`config.mk`:
```
export PLATFORM = asap7
export DESIGN_NAME = kws_cmd_sequencer
export DESIGN_NICKNAME = d
export VERILOG_FILES = /design/src/rtl/kws_pkg.sv /design/src/rtl/kws_cmd_fifo.sv /design/src/rtl/kws_cmd_sequencer.sv
export SDC_FILE = /design/constraint.sdc
export NUM_CORES = 1
export LEC_CHECK = 0
export BUFFER_PORTS_ARGS = -buffer_cell BUFx2_ASAP7_75t_R
export CAP_MARGIN = 40
export CORE_MARGIN = 3
export CORE_UTILIZATION = 40
export CORNER = BC
export CTS_CLUSTER_SIZE = 10
export DETAILED_ROUTE_END_ITERATION = 12
export SYNTH_ARGS = -nofsm -noshare
export SYNTH_HDL_FRONTEND = slang
export SYNTH_SLANG_ARGS = --single-unit
```
`constraint.sdc`:
```
# times in ps, capacitances in fF
create_clock -name clk -period 284 [get_ports clk]
set_clock_uncertainty 5 [all_clocks]
set_input_delay 14.2 -clock clk [delete_from_list [all_inputs] [get_ports clk]]
set_output_delay 14.2 -clock clk [all_outputs]
set_load 0.5 [all_outputs]
```
`src/rtl/kws_pkg.sv`:
```
// kws_pkg: opcode, status and sequencer state definitions shared by the
// command sequencer and its FIFO.
package kws_pkg;

   // Layer opcodes understood by the layer-control FSM
   localparam logic [3:0] OP_CMVN       = 4'h3;
   localparam logic [3:0] OP_CNN        = 4'h4;
   localparam logic [3:0] OP_RELU       = 4'h5;
   localparam logic [3:0] OP_BATCH_NORM = 4'h6;
   localparam logic [3:0] OP_POOL       = 4'h7;
   localparam logic [3:0] OP_FC         = 4'h8;
   localparam logic [3:0] OP_SIGMOID    = 4'h9;
   localparam logic [3:0] OP_MIN        = OP_CMVN;
   localparam logic [3:0] OP_MAX        = OP_SIGMOID;

   // Response status codes
   localparam logic [1:0] ST_OK      = 2'b00;
   localparam logic [1:0] ST_TIMEOUT = 2'b01;
   localparam logic [1:0] ST_ILLEGAL = 2'b10;

   typedef enum logic [1:0] {
      SEQ_IDLE,
      SEQ_ISSUE,
      SEQ_WAIT,
      SEQ_RESP
   } seq_state_t;

   function automatic logic op_is_legal(input logic [3:0] op);
      return (op >= OP_MIN) && (op <= OP_MAX);
   endfunction

endpackage

```
`src/rtl/kws_cmd_fifo.sv`:
```
// kws_cmd_fifo: synchronous FIFO with occupancy count. No write-to-read
// bypass: a word written this cycle is visible at the head next cycle.
module kws_cmd_fifo
   import kws_pkg::*;
#(
   parameter int unsigned DEPTH = 4,
   parameter int unsigned W     = 4
) (
   input  logic                     clk,
   input  logic                     rst,
   input  logic                     push,
   input  logic                     pop,
   input  logic [W-1:0]             din,
   output logic [W-1:0]             dout,
   output logic                     full,
   output logic                     empty,
   output logic [$clog2(DEPTH):0]   count
);

   localparam int unsigned AW = $clog2(DEPTH);

   logic [W-1:0]  mem [DEPTH];
   logic [AW-1:0] wr_ptr;
   logic [AW-1:0] rd_ptr;
   logic          do_push;
   logic          do_pop;

   assign full    = (count == (AW+1)'(DEPTH));
   assign empty   = (count == '0);
   assign do_push = push && !full;
   assign do_pop  = pop && !empty;
   assign dout    = mem[rd_ptr];

   // Storage array; pointers wrap naturally because DEPTH is a power of two
   always_ff @(posedge clk) begin
      if (do_push) begin
         mem[wr_ptr] <= din;
      end
   end

   // Pointer and occupancy bookkeeping
   always_ff @(posedge clk or posedge rst) begin
      if (rst) begin
         wr_ptr <= '0;
         rd_ptr <= '0;
         count  <= '0;
      end else begin
         if (do_push) begin
            wr_ptr <= wr_ptr + 1'b1;
         end
         if (do_pop) begin
            rd_ptr <= rd_ptr + 1'b1;
         end
         case ({do_push, do_pop})
            2'b10:   count <= count + 1'b1;
            2'b01:   count <= count - 1'b1;
            default: count <= count;
         endcase
      end
   end

endmodule

```
`src/rtl/kws_cmd_sequencer.sv`:
```
// kws_cmd_sequencer: issues queued host opcodes to the layer-control FSM one
// at a time, holds the opcode for the whole run, waits for done or timeout
// and returns one status response per command.
// Optional macro KWS_SEQ_CYCLE_COUNT_EN adds the resp_cycles output.
module kws_cmd_sequencer
   import kws_pkg::*;
#(
   parameter int unsigned DEPTH   = 4,
   parameter int unsigned TIMEOUT = 1024,
   parameter int unsigned CW      = 16
) (
   input  logic                     clk,
   input  logic                     rst,
   input  logic                     cmd_valid,
   output logic                     cmd_ready,
   input  logic [3:0]               cmd_opcode,
   output logic                     fsm_start,
   output logic [3:0]               fsm_opcode,
   input  logic                     fsm_done,
   output logic                     resp_valid,
   input  logic                     resp_ready,
   output logic [3:0]               resp_opcode,
   output logic [1:0]               resp_status,
   output logic                     busy,
`ifdef KWS_SEQ_CYCLE_COUNT_EN
   output logic [CW-1:0]            resp_cycles,
`endif
   output logic [$clog2(DEPTH):0]   fifo_count
);

   localparam logic [CW-1:0] LAST_WAIT = CW'(TIMEOUT - 1);

   seq_state_t    state;
   seq_state_t    state_n;
   logic          rst_done;
   logic          fifo_full;
   logic          fifo_empty;
   logic [3:0]    head;
   logic          push;
   logic          pop;
   logic          wait_exit;
   logic [CW-1:0] counter;
   logic [CW-1:0] counter_n;
   logic [3:0]    fsm_opcode_n;
   logic [3:0]    resp_opcode_n;
   logic [1:0]    resp_status_n;

   assign cmd_ready = rst_done && !fifo_full;
   assign push      = cmd_valid && cmd_ready;
   assign wait_exit = (state == SEQ_WAIT) && (state_n == SEQ_RESP);

   kws_cmd_fifo #(
      .DEPTH (DEPTH),
      .W     (4)
   ) u_fifo (
      .clk   (clk),
      .rst   (rst),
      .push  (push),
      .pop   (pop),
      .din   (cmd_opcode),
      .dout  (head),
      .full  (fifo_full),
      .empty (fifo_empty),
      .count (fifo_count)
   );

   // State register
   always_ff @(posedge clk or posedge rst) begin
      if (rst) begin
         state <= SEQ_IDLE;
      end else begin
         state <= state_n;
      end
   end

   // Next-state logic and FIFO pop decision
   always_comb begin
      state_n = state;
      pop     = 1'b0;
      unique case (state)
         SEQ_IDLE: begin
            if (!fifo_empty && !resp_valid) begin
               pop     = 1'b1;
               state_n = op_is_legal(head) ? SEQ_ISSUE : SEQ_RESP;
            end
         end
         SEQ_ISSUE: state_n = SEQ_WAIT;
         SEQ_WAIT: begin
            if (fsm_done || (counter == LAST_WAIT)) begin
               state_n = SEQ_RESP;
            end
         end
         SEQ_RESP: begin
            if (resp_ready) begin
               state_n = SEQ_IDLE;
            end
         end
         default: state_n = SEQ_IDLE;
      endcase
   end

   // Datapath next values: opcode latch, wait counter, response fields
   always_comb begin
      fsm_opcode_n  = fsm_opcode;
      resp_opcode_n = resp_opcode;
      resp_status_n = resp_status;
      counter_n     = counter;
      unique case (state)
         SEQ_IDLE: begin
            if (pop) begin
               if (op_is_legal(head)) begin
                  fsm_opcode_n = head;
               end else begin
                  resp_opcode_n = head;
                  resp_status_n = ST_ILLEGAL;
               end
            end
         end
         SEQ_ISSUE: counter_n = '0;
         SEQ_WAIT: begin
            counter_n = counter + 1'b1;
            // done is tested first so it wins over a coincident timeout
            if (fsm_done) begin
               resp_opcode_n = fsm_opcode;
               resp_status_n = ST_OK;
            end else if (counter == LAST_WAIT) begin
               resp_opcode_n = fsm_opcode;
               resp_status_n = ST_TIMEOUT;
            end
         end
         default: ;
      endcase
   end

   // Registered outputs, decoded from the upcoming state
   always_ff @(posedge clk or posedge rst) begin
      if (rst) begin
         rst_done    <= 1'b0;
         counter     <= '0;
         fsm_start   <= 1'b0;
         fsm_opcode  <= '0;
         resp_valid  <= 1'b0;
         resp_opcode <= '0;
         resp_status <= ST_OK;
         busy        <= 1'b0;
      end else begin
         rst_done    <= 1'b1;
         counter     <= counter_n;
         fsm_start   <= (state_n == SEQ_ISSUE);
         fsm_opcode  <= fsm_opcode_n;
         resp_valid  <= (state_n == SEQ_RESP);
         resp_opcode <= resp_opcode_n;
         resp_status <= resp_status_n;
         busy        <= (state_n == SEQ_ISSUE) || (state_n == SEQ_WAIT);
      end
   end

`ifdef KWS_SEQ_CYCLE_COUNT_EN
   // Capture the number of WAIT cycles spent; illegal commands report zero
   always_ff @(posedge clk or posedge rst) begin
      if (rst) begin
         resp_cycles <= '0;
      end else if (wait_exit) begin
         resp_cycles <= counter + 1'b1;
      end else if (pop && !op_is_legal(head)) begin
         resp_cycles <= '0;
      end
   end
`else
   logic unused_wait_exit;
   assign unused_wait_exit = wait_exit;
`endif

endmodule

```
==> results of run 1 <==
==> worst min path at each step <==
stage / slack (ps) / end / from
2_1_floorplan: 13 / u_fifo.mem[1][0] / cmd_opcode[0]
3_3_place_gp: 29 / u_fifo.mem[2][0] / cmd_opcode[0]
3_5_place_dp: 29 / u_fifo.mem[1][3] / cmd_opcode[3]
4_1_cts: 1 / u_fifo.wr_ptr[0] / cmd_valid
5_1_grt: 0.2 / u_fifo.wr_ptr[0] / cmd_valid
6_report: 3 / u_fifo.wr_ptr[0] / cmd_valid
==> where the power goes <==
part	total (W)	switching (W)	internal, W
registers	0.000534	0.0000931	0.000441
clock network	0.000187	0.000106	0.0000805
logic	0.000759	0.000383	0.000376
total	0.00148	0.000582	0.000898
==> critical path, cell delays in order (launching register included) <==
cell,delay [ps]
DFFASRHQNx1_ASAP7_75t_R,65
OR4x1_ASAP7_75t_R,36
OR5x1_ASAP7_75t_R,37
OR5x1_ASAP7_75t_R,46
OR3x1_ASAP7_75t_R,26
INVx1_ASAP7_75t_R,7
AO21x2_ASAP7_75t_R,15
==> cell families (layout without fill, tap and decap cells) <==
kind of cell	Yosys count	after routing	share of synthesized area
xor gates and xnor gates	8	8	0.0296
and+or+nand+nor	89	89	0.185
other	1	40	0.00101
buffers and inverters	67	113	0.0818
AOI/OAI and AO/OA	92	92	0.253
DFF	55	55	0.449
==> metal layers <==
layer / vias up / routed length [microns] / global-route usage
M7: - / 0 / 0
M6: 0 / 0 / 0
M5: 0 / 19 / 0.00937
M4: 17 / 50 / 0.0133
M3: 83 / 364 / 0.0670
M2: 1584 / 329 / 0.0764
M1: 1178 / - / -
==> layout by cell type (no fill, tap or decap), types with 4 or more instances in the layout <==
| master | count |
|---|---|
| AOI21x1_ASAP7_75t_R | 8 |
| OR5x1_ASAP7_75t_R | 4 |
| AND3x1_ASAP7_75t_R | 17 |
| BUFx2_ASAP7_75t_R | 51 |
| INVx1_ASAP7_75t_R | 51 |
| XNOR2x2_ASAP7_75t_R | 8 |
| OA21x2_ASAP7_75t_R | 11 |
| OR2x2_ASAP7_75t_R | 7 |
| NOR2x1_ASAP7_75t_R | 21 |
| NAND2x1_ASAP7_75t_R | 13 |
| OR3x1_ASAP7_75t_R | 10 |
| TIEHIx1_ASAP7_75t_R | 40 |
| AO211x2_ASAP7_75t_R | 10 |
| BUFx3_ASAP7_75t_R | 7 |
| OAI21x1_ASAP7_75t_R | 8 |
| AND2x2_ASAP7_75t_R | 9 |
| DFFHQNx1_ASAP7_75t_R | 16 |
| OR4x1_ASAP7_75t_R | 6 |
| OA211x2_ASAP7_75t_R | 13 |
| DFFASRHQNx1_ASAP7_75t_R | 39 |
| AO21x1_ASAP7_75t_R | 33 |
==> layout make-up <==
| class | count | area [sq um] | share of cell area |
|---|---|---|---|
| Inverter | 52 | 2.29 | 0.0447 |
| Tap cell | 74 | 2.16 | 0.0422 |
| Tie cell | 40 | 1.75 | 0.0342 |
| Multi-Input combinational cell | 189 | 20.3 | 0.396 |
| Clock buffer | 6 | 0.802 | 0.0157 |
| Clock inverter | 2 | 0.467 | 0.00912 |
| Timing Repair Buffer | 53 | 3.97 | 0.0775 |
| Sequential cell | 55 | 19.4 | 0.380 |
==> registers in the layout, summed over array words and instances, names as in the netlist, 2 cells and up <==
name and cells:
counter 16, fsm_opcode 4, resp_opcode 4, resp_status 2, state 2, u_fifo.count 3, u_fifo.mem 16, u_fifo.rd_ptr 2
u_fifo.wr_ptr 2
==> what timing repair did <==
action                    in CTS  in global routing
hold buffers                  21                  0
hold endpoints to repair      38                  0
gates resized for setup        0                  0
==> stage by stage <==
stage / worst slack, ps / instances / hold slack, ps / cell area (sq um) / power (W)
after floorplan: 54.1 / 351 / 12.8 / 45.0 / 0.00118
after global placement: 44.3 / 442 / 28.8 / 48.4 / 0.00129
after detailed placement: 42.5 / 442 / 29.0 / 48.4 / 0.00129
after CTS: 35.3 / 471 / 1.17 / 51.2 / 0.00149
after global routing: 30.2 / 471 / 0.192 / 51.2 / 0.00155
final: 35.7 / 471 / 2.70 / 51.2 / 0.00148
==> metrics.cfg, run 1 <==
[yosys]
postSynth.topFlopCell=DFFASRHQNx1_ASAP7_75t_R
synth.cells.most_frequent=51 x INVx1_ASAP7_75t_R, 39 x DFFASRHQNx1_ASAP7_75t_R, 33 x AO21x1_ASAP7_75t_R, 21 x NOR2x1_ASAP7_75t_R, 17 x AND3x1_ASAP7_75t_R
postSynthCellCount=312
netlist_area_sq_um=43.3
synth_seq_cells=55
ys_top_cells_by_area=DFFASRHQNx1_ASAP7_75t_R 34%, DFFHQNx1_ASAP7_75t_R 11%, AO21x1_ASAP7_75t_R 6.7%, AO211x2_ASAP7_75t_R 5.4%, INVx1_ASAP7_75t_R 5.1%
synth-seq-area-share=0.449
yosys_warnings=1
synth_top_area_frac=0.341
netlist-cell-type-count=29
async_flop_share=0.709
cell_accounting_for_the_most_synthesized_area=DFFASRHQNx1_ASAP7_75t_R
avgSynthCellArea_sq_um=0.139
synthMostInstantiatedCell=INVx1_ASAP7_75t_R

[routing]
vias=2862
first_iter_violations=61
route.detailed.drc=0
via_per_inst=6.08
dr.pass1.iters=4
ant_nets=0
routed_wirelength_microns=763
wl_per_cell_microns=1.62

[finish]
num-fill-cells=542
syn2layout_area_growth_pct=18.1
post_route_cells_drive_above_1_share=0.307
diodes=0
post_route_utilization=0.494
final_net_count=405

[clocking]
cts_setup_buffers=0
clock-root-buffer=BUFx2_ASAP7_75t_R
cts_buffers=5
clock_tree_from_tritoncts=done
cts-htree-levels=2
clock_tree.buffer_depth=2
path_clk_slew_ps=40
clk_latency_ps=47
clock_sink_count=55

[timing]
max_freq_mhz=4030
grt_setup_unrepaired=false
worst_slew_margin_rel=0.600
worst-slew-pin-transition_ps=128
period_needed_ps=248
setup_total_negative_slack_ps=0
timing.final.crit_share=0.874
hold_viol=0
setup-violations-final=0
max_slew_violation_count=0

[floorplanning]
die_area_sq_um=269
die_width_microns=16.4
io_pins=26
dieHeight_microns=16.4
rows=37
floorplan.initialDensity=0.418
placeableCoreArea_sq_um=104

[outcome]
outcome=completed

[setup_path]
setup.worst_path.end=counter[15]
timing.setup.critical_path_class=register to register
worst_setup_path_start_kind=register
worstReg2RegStart=counter[1]
cp_data_required_time_ps=312
r2r_cells=6
worst-r2r-setup-slack_ps=36
setup.worst_path.start=counter[1]
r2r-end=counter[15]
critical_path_arrival_ps=277
critPathCaptureType=register
timing.critical_path.fanout_max=8

[pwr]
power-per-cell-area_nw_per_um2=28900
leakagePower_nw=25.3
ir_drop_mv=8.55

[global_routing]
vias_in_the_first_global_route=2619
wire_length_of_the_first_global_routing_pass_microns=1230
globalRouteTotalUtil=0.0343
grt_max_degree=21
grt_remaining_overflow=0

[worst_hold_path]
holdPathStages=3
class_of_the_tightest_hold_or_removal_check=input port to register

[placement]
globalplace.congestion=0.532
buffer_ports.inserted=25
dp_hpwl_microns=597

[job]
timing.max_cap.violations=0

No activity file was read; power rests on OpenSTA's default activity.
==> run 2: changes to the inputs <==
CORE_MARGIN = default   (was 3)
==> run 2 against run 1 <==
Against the previous run:
- combinational power decreased by 1%
- sequential power increased by 2%
- critical path depth unchanged
- setup slack improved by 1.2 ps
- clock-buffer cell count unchanged
- cell count increased by 0.42%
- register-to-register slack about the same
- sequential cell count unchanged
- largest cell class unchanged
- largest power group unchanged
- highest routed layer unchanged
==> metrics.cfg, run 2 (synthesis gave the netlist of run 1 again) <==
[outcome]
outcome=completed

[floorplanning]
rows=38  ; +2.7%
dieHeight_microns=12.4  ; -24%
floorplan.initialDensity=0.407  ; -0.0110
placeableCoreArea_sq_um=106  ; +2.7%
io_pins=26  ; unchanged
die_width_microns=12.4  ; -24%
die_area_sq_um=154  ; -43%

[routing]
vias=2932  ; +2.4%
routed_wirelength_microns=743  ; -2.6%
dr.pass1.iters=2  ; -2
via_per_inst=6.20  ; +2.0%
ant_nets=0  ; unchanged
route.detailed.drc=0  ; unchanged
first_iter_violations=76  ; +25%
wl_per_cell_microns=1.57  ; -3.0%

[setup_path]
worst-r2r-setup-slack_ps=37  ; about the same
critPathCaptureType=register
timing.setup.critical_path_class=register to register
critical_path_arrival_ps=276  ; about the same
timing.critical_path.fanout_max=8  ; unchanged
cp_data_required_time_ps=313  ; about the same
r2r_cells=6  ; unchanged
r2r-end=counter[15]
worstReg2RegStart=counter[1]
worst_setup_path_start_kind=register

[timing]
worst_slew_margin_rel=0.648  ; +0.0480
period_needed_ps=247  ; -1.19 ps
hold_slack_ps=4.63  ; +1.94 ps
setup_total_negative_slack_ps=0  ; unchanged
hold_viol=0  ; unchanged
setup-violations-final=0  ; unchanged
max_freq_mhz=4050  ; +0.48%
max_slew_violation_count=0  ; unchanged
grt_setup_unrepaired=false
fin_ws_ps=36.9  ; +1.19 ps
timing.final.crit_share=0.870  ; -0.00418
worst-slew-pin-transition_ps=113  ; -15.4 ps

[placement]
dp_worst_setup_slack_ps=42.8  ; +0.275 ps
dp_hpwl_microns=562  ; -5.8%
post_dp_cell_area_sq_um=48.4  ; +0.12%
buffer_ports.inserted=25  ; unchanged
globalplace.congestion=0.541  ; +1.7%

[finish]
multi_input_area_sq_um=20.3  ; unchanged
syn2layout_area_growth_pct=18.2
final-seq-area_sq_um=19.4  ; unchanged
most-common-layout-cells=51 x INVx1_ASAP7_75t_R, 51 x BUFx2_ASAP7_75t_R, 40 x TIEHIx1_ASAP7_75t_R, 39 x DFFASRHQNx1_ASAP7_75t_R, 33 x AO21x1_ASAP7_75t_R
num-fill-cells=574  ; +5.9%
diodes=0  ; unchanged
final_net_count=405  ; unchanged
reg.largest.list=counter (16), u_fifo.mem (16)
post_route_cells_drive_above_1_share=0.307  ; unchanged
final_design_area_no_fill_sq_um=51.2  ; +0.11%

[global_routing]
globalRouteTotalUtil=0.0612  ; +0.0269
grt_use_m3=0.126  ; +0.0592
grt_most_used_layer=M2
grt.m2_usage=0.144  ; +0.0672
grt_remaining_overflow=0  ; unchanged
grt_max_degree=22  ; +4.8%
wire_length_of_the_first_global_routing_pass_microns=1250  ; +2.0%
vias_in_the_first_global_route=2713  ; +3.6%
grt_use_m4=0.0171  ; +0.00377

[clocking]
clock_tree.buffer_depth=2  ; unchanged
clock_sink_count=55  ; unchanged
postCtsResizedCells=0  ; unchanged
cts-htree-levels=2  ; unchanged
cts_setup_buffers=0  ; unchanged
clock-root-buffer=BUFx2_ASAP7_75t_R
cts_buffers=5  ; unchanged
clk_latency_ps=46  ; about the same
clock_tree_from_tritoncts=done
cts.hold.buffers_added=20  ; -4.8%
path_clk_slew_ps=38  ; -2 ps

[pwr]
power_w=0.00148  ; +0.32%
ir_drop_mv=8.24  ; -3.6%
power-per-cell-area_nw_per_um2=29000  ; +0.20%
leakagePower_nw=25.4  ; about the same

[worst_hold_path]
worstHoldEndpoint=u_fifo.wr_ptr[0]
holdPathStages=3  ; unchanged
min-delay-start=cmd_valid
class_of_the_tightest_hold_or_removal_check=input port to register

[job]
timing.max_cap.violations=0  ; unchanged

## run 2: cell counts in the layout (fill, tap and decap cells not counted)
Identical to the previous run, type by type.
## run 2: metal layers
metal / part of all wire / wire length, microns
M5: 0.017 / 13
M7: 0 / 0
M3: 0.50 / 370
M4: 0.070 / 52
M2: 0.41 / 307
M6: 0 / 0
## run 2: how the worst max path moves through the flow
stage,start,slack [ps],endpoint
floorplan,counter[1],54,counter[15]
finish,counter[1],37,counter[15]
detailed placement,counter[1],43,counter[15]
global placement,counter[1],44,counter[15]
global route,u_fifo.rd_ptr[1],24,resp_valid
CTS,counter[1],36,counter[15]
## run 2: cell type report
| type | instances | area share |
|---|---|---|
| clock buffer | 6 | 0.0157 |
| clock inverter | 2 | 0.00911 |
| inverter | 52 | 0.0447 |
| multi-input combinational | 189 | 0.396 |
| sequential | 55 | 0.380 |
| tap | 76 | 0.0433 |
| tie | 40 | 0.0342 |
| timing repair buffer | 53 | 0.0774 |
## run 2: critical path, stage by stage, from the launching register on
cell	delay, ps
DFFASRHQNx1_ASAP7_75t_R	66
OR4x1_ASAP7_75t_R	36
OR5x1_ASAP7_75t_R	36
OR5x1_ASAP7_75t_R	45
OR3x1_ASAP7_75t_R	26
INVx1_ASAP7_75t_R	7
AO21x2_ASAP7_75t_R	15
## run 2: where the power goes
part           internal, W  switching [W]  leakage [nW]  total [W]
logic             0.000374       0.000376          17.6   0.000750
registers         0.000441       0.000106          6.83   0.000547
clock network    0.0000805       0.000106         0.888   0.000187
## run 2: stage by stage
stage / utilization / std cells
2_1_floorplan: - / 351
3_3_place_gp: 0.455 / 444
3_5_place_dp: 0.455 / 444
4_1_cts: 0.481 / 472
5_1_grt: 0.481 / 473
6_report: 0.481 / 473
==> run 3: changes to the inputs <==
SYNTH_HIERARCHICAL = 1   (was default)
SYNTH_MINIMUM_KEEP_SIZE = 0   (was default)
==> run 3 against run 2 <==
Against the previous run:
- sequential power shrank 4%
- maximum frequency down 8.6%
- clock power decreased by 7%
- design area down 1.6%
- via count is 0.24% higher
- synthesized area decreased by 0.94%
- largest power group unchanged
==> metrics.cfg, run 3 <==
[outcome]
outcome=completed

[routing]
vias=2939  ; +0.24%
dr.pass1.iters=4  ; +2
ant_nets=0  ; unchanged
first_iter_violations=79  ; +3.9%
route.detailed.drc=0  ; unchanged
via_per_inst=6.10  ; -1.6%
wl_per_cell_microns=1.53  ; -2.7%
routed_wirelength_microns=737  ; -0.81%

[yosys]
netlist-cell-type-count=35  ; +21%
synth_top_area_frac=0.345  ; +0.00325
synth-simple-area-share=0.194  ; +0.00856
synth-seq-area-share=0.453  ; +0.00427
netlist_area_sq_um=42.9  ; -0.94%
synth.cells.most_frequent=60 x INVx1_ASAP7_75t_R, 39 x DFFASRHQNx1_ASAP7_75t_R, 34 x AO21x1_ASAP7_75t_R, 21 x NOR2x1_ASAP7_75t_R
postSynthCellCount=322  ; +3.2%
synth_seq_cells=55  ; unchanged
cell_accounting_for_the_most_synthesized_area=DFFASRHQNx1_ASAP7_75t_R
synthMostInstantiatedCell=INVx1_ASAP7_75t_R
largest_family_of_logic_cells_by_synthesized_area=compound AO/OA/AOI/OAI gates
async_flop_share=0.709  ; unchanged
avgSynthCellArea_sq_um=0.133  ; -4.0%
share_of_the_synthesized_netlist_area_taken_by_xor_and_xnor_gates=0.0228  ; -0.00685
postSynth.topFlopCell=DFFASRHQNx1_ASAP7_75t_R
synth_compound_area_frac=0.227  ; -0.0268
yosys_warnings=33  ; +32
ys_top_cells_by_area=DFFASRHQNx1_ASAP7_75t_R 34%, DFFHQNx1_ASAP7_75t_R 11%, AO21x1_ASAP7_75t_R 6.9%, INVx1_ASAP7_75t_R 6.1%, OA211x2_ASAP7_75t_R 4.9%
synth_adder_area_share=0  ; unchanged

[timing]
setup_total_negative_slack_ps=0  ; unchanged
worst_slew_margin_rel=0.699  ; +0.0510
max_slew_violation_count=0  ; unchanged
worst-slew-pin-transition_ps=96.5  ; -16.3 ps
period_needed_ps=270  ; +23.2 ps
max_freq_mhz=3700  ; -8.6%
grt_setup_unrepaired=false
timing.final.crit_share=0.952  ; +0.0817
hold_slack_ps=4.39  ; -0.240 ps
hold_viol=0  ; unchanged
setup-violations-final=0  ; unchanged

[clocking]
clock_sink_count=55  ; unchanged
path_clk_slew_ps=37  ; about the same
cts_buffers=5  ; unchanged
postCtsResizedCells=0  ; unchanged
clock_tree_from_tritoncts=done
clock_tree.buffer_depth=2  ; unchanged
cts-htree-levels=2  ; unchanged
clock-root-buffer=BUFx2_ASAP7_75t_R
clk_latency_ps=45  ; about the same

[setup_path]
critPathCaptureType=register
critical_path.slowest_cell=OR5x1_ASAP7_75t_R
cp_data_required_time_ps=313  ; about the same
timing.critical_path.fanout_max=18  ; +10
timing.setup.critical_path_class=register to register
worst-r2r-setup-slack_ps=14  ; -23 ps
worst_setup_path_start_kind=register
timing.critical_path.cells=BUFx6f, NAND2x1, OA211x2, AO21x1, AO21x1, OA21x2, OR5x1, NAND2x2, OR2x2
critical_path_arrival_ps=299  ; +23 ps
path_common_cell=AO21x1_ASAP7_75t_R
max_stage_delay_ps=54  ; -11 ps

[finish]
layout.cells.most_common=INVx1_ASAP7_75t_R
final-seq-area_sq_um=19.4  ; unchanged
reg.largest.list=counter (16), u_fifo/mem (16)
final_design_area_no_fill_sq_um=50.4  ; -1.6%
syn2layout_area_growth_pct=17.5
post_route_utilization=0.476  ; -0.00506
post_route_cells_drive_above_1_share=0.303  ; -0.00435
num-fill-cells=571  ; -0.52%
diodes=0  ; unchanged
multi_input_area_sq_um=19.1  ; -6.0%
final_net_count=414  ; +2.2%
most-common-layout-cells=60 x INVx1_ASAP7_75t_R, 51 x BUFx2_ASAP7_75t_R, 40 x TIEHIx1_ASAP7_75t_R, 39 x DFFASRHQNx1_ASAP7_75t_R, 34 x AO21x1_ASAP7_75t_R

[placement]
dp_hpwl_microns=544  ; -3.3%
globalplace.congestion=0.505  ; -6.5%
post_dp_cell_area_sq_um=48.0  ; -0.84%
buffer_ports.inserted=25  ; unchanged

[pwr]
power_w=0.00137  ; -7.4%
leakagePower_nw=25.2  ; -0.43%
power-per-cell-area_nw_per_um2=27300  ; -6.0%
ir_drop_mv=8.65  ; +5.0%

[global_routing]
wire_length_of_the_first_global_routing_pass_microns=1250  ; -0.32%
vias_in_the_first_global_route=2734  ; +0.77%
grt_max_degree=21  ; -4.5%
globalRouteTotalUtil=0.0624  ; +0.00129
grt_remaining_overflow=0  ; unchanged

[job]
timing.max_cap.violations=0  ; unchanged

[floorplanning]
die_width_microns=12.4  ; -0.39%
io_pins=26  ; unchanged
dieHeight_microns=12.4  ; -0.39%
die_area_sq_um=153  ; -0.79%
floorplan.initialDensity=0.405  ; -0.00172
placeableCoreArea_sq_um=106  ; -0.52%
rows=38  ; unchanged

[worst_hold_path]
class_of_the_tightest_hold_or_removal_check=input port to register

==> run 3: layout make-up <==
cell class	instances	share of cell area
flip-flops and latches	55	0.386
clock buffers	7	0.0174
multi-input cells	188	0.378
clock inverters	1	0.00145
repair buffers	54	0.0853
tie cells	40	0.0347
inverters	61	0.0532
well taps	76	0.0440
==> run 3: repair_timing <==
| item | in CTS | in global routing |
|---|---|---|
| hold buffers | 20 | 0 |
| endpoints found under the hold margin | 40 | 0 |
| setup buffers | 0 | 0 |
==> run 3: logic make-up (layout without fill, tap and decap cells) <==
group	count (synthesis)	count (layout)
AOI/OAI and AO/OA	92	92
xor gates and xnor gates	6	6
buffers and inverters	77	123
DFF	55	55
other	2	40
and+or+nand+nor	90	90
==> run 3: per-stage QoR <==
stage	worst slack, ps	cells
floorplan	3.37	360
global placement	18.9	453
detailed placement	17.2	454
CTS	12.5	482
global route	3.43	482
finish	13.7	482
==> run 3: where the power goes <==
group	leakage (nW)	total (W)	internal, W	switching (W)
Combinational	17.7	0.000674	0.000350	0.000323
Sequential	6.77	0.000527	0.000428	0.0000989
Clock	0.766	0.000174	0.0000778	0.0000960
==> run 3: metal layers <==
layer / vias to the layer above / GRT usage / part of all wire / routed length [microns]
M1: 1185 / - / - / -
M2: 1628 / 0.147 / 0.43 / 320
M3: 111 / 0.123 / 0.48 / 355
M4: 15 / 0.0198 / 0.062 / 46
M5: 0 / 0.0156 / 0.020 / 15
M6: 0 / 0 / 0 / 0
M7: - / 0 / 0 / 0
==> run 3: path summary, 6_finish.rpt <==
| path | start | to | depth (start not counted) |
|---|---|---|---|
| min in group asynchronous | rst | u_fifo/wr_ptr[0] | 6 |
| min | fsm_done | resp_status[0] | 5 |
| max in group asynchronous | rst | busy | 6 |
| max | u_fifo/rd_ptr[0] | resp_valid | 9 |
| min reg2reg | resp_opcode[1] | resp_opcode[1] | 1 |
| max reg2reg | u_fifo/rd_ptr[0] | resp_valid | 9 |
==> run 3: worst max-delay path, delay by kind of cell, from the launching register on <==
family	cells	cell delay (ps)
simple gates	4	104
compound gates	4	80
flops	1	48
buf+inv	1	21
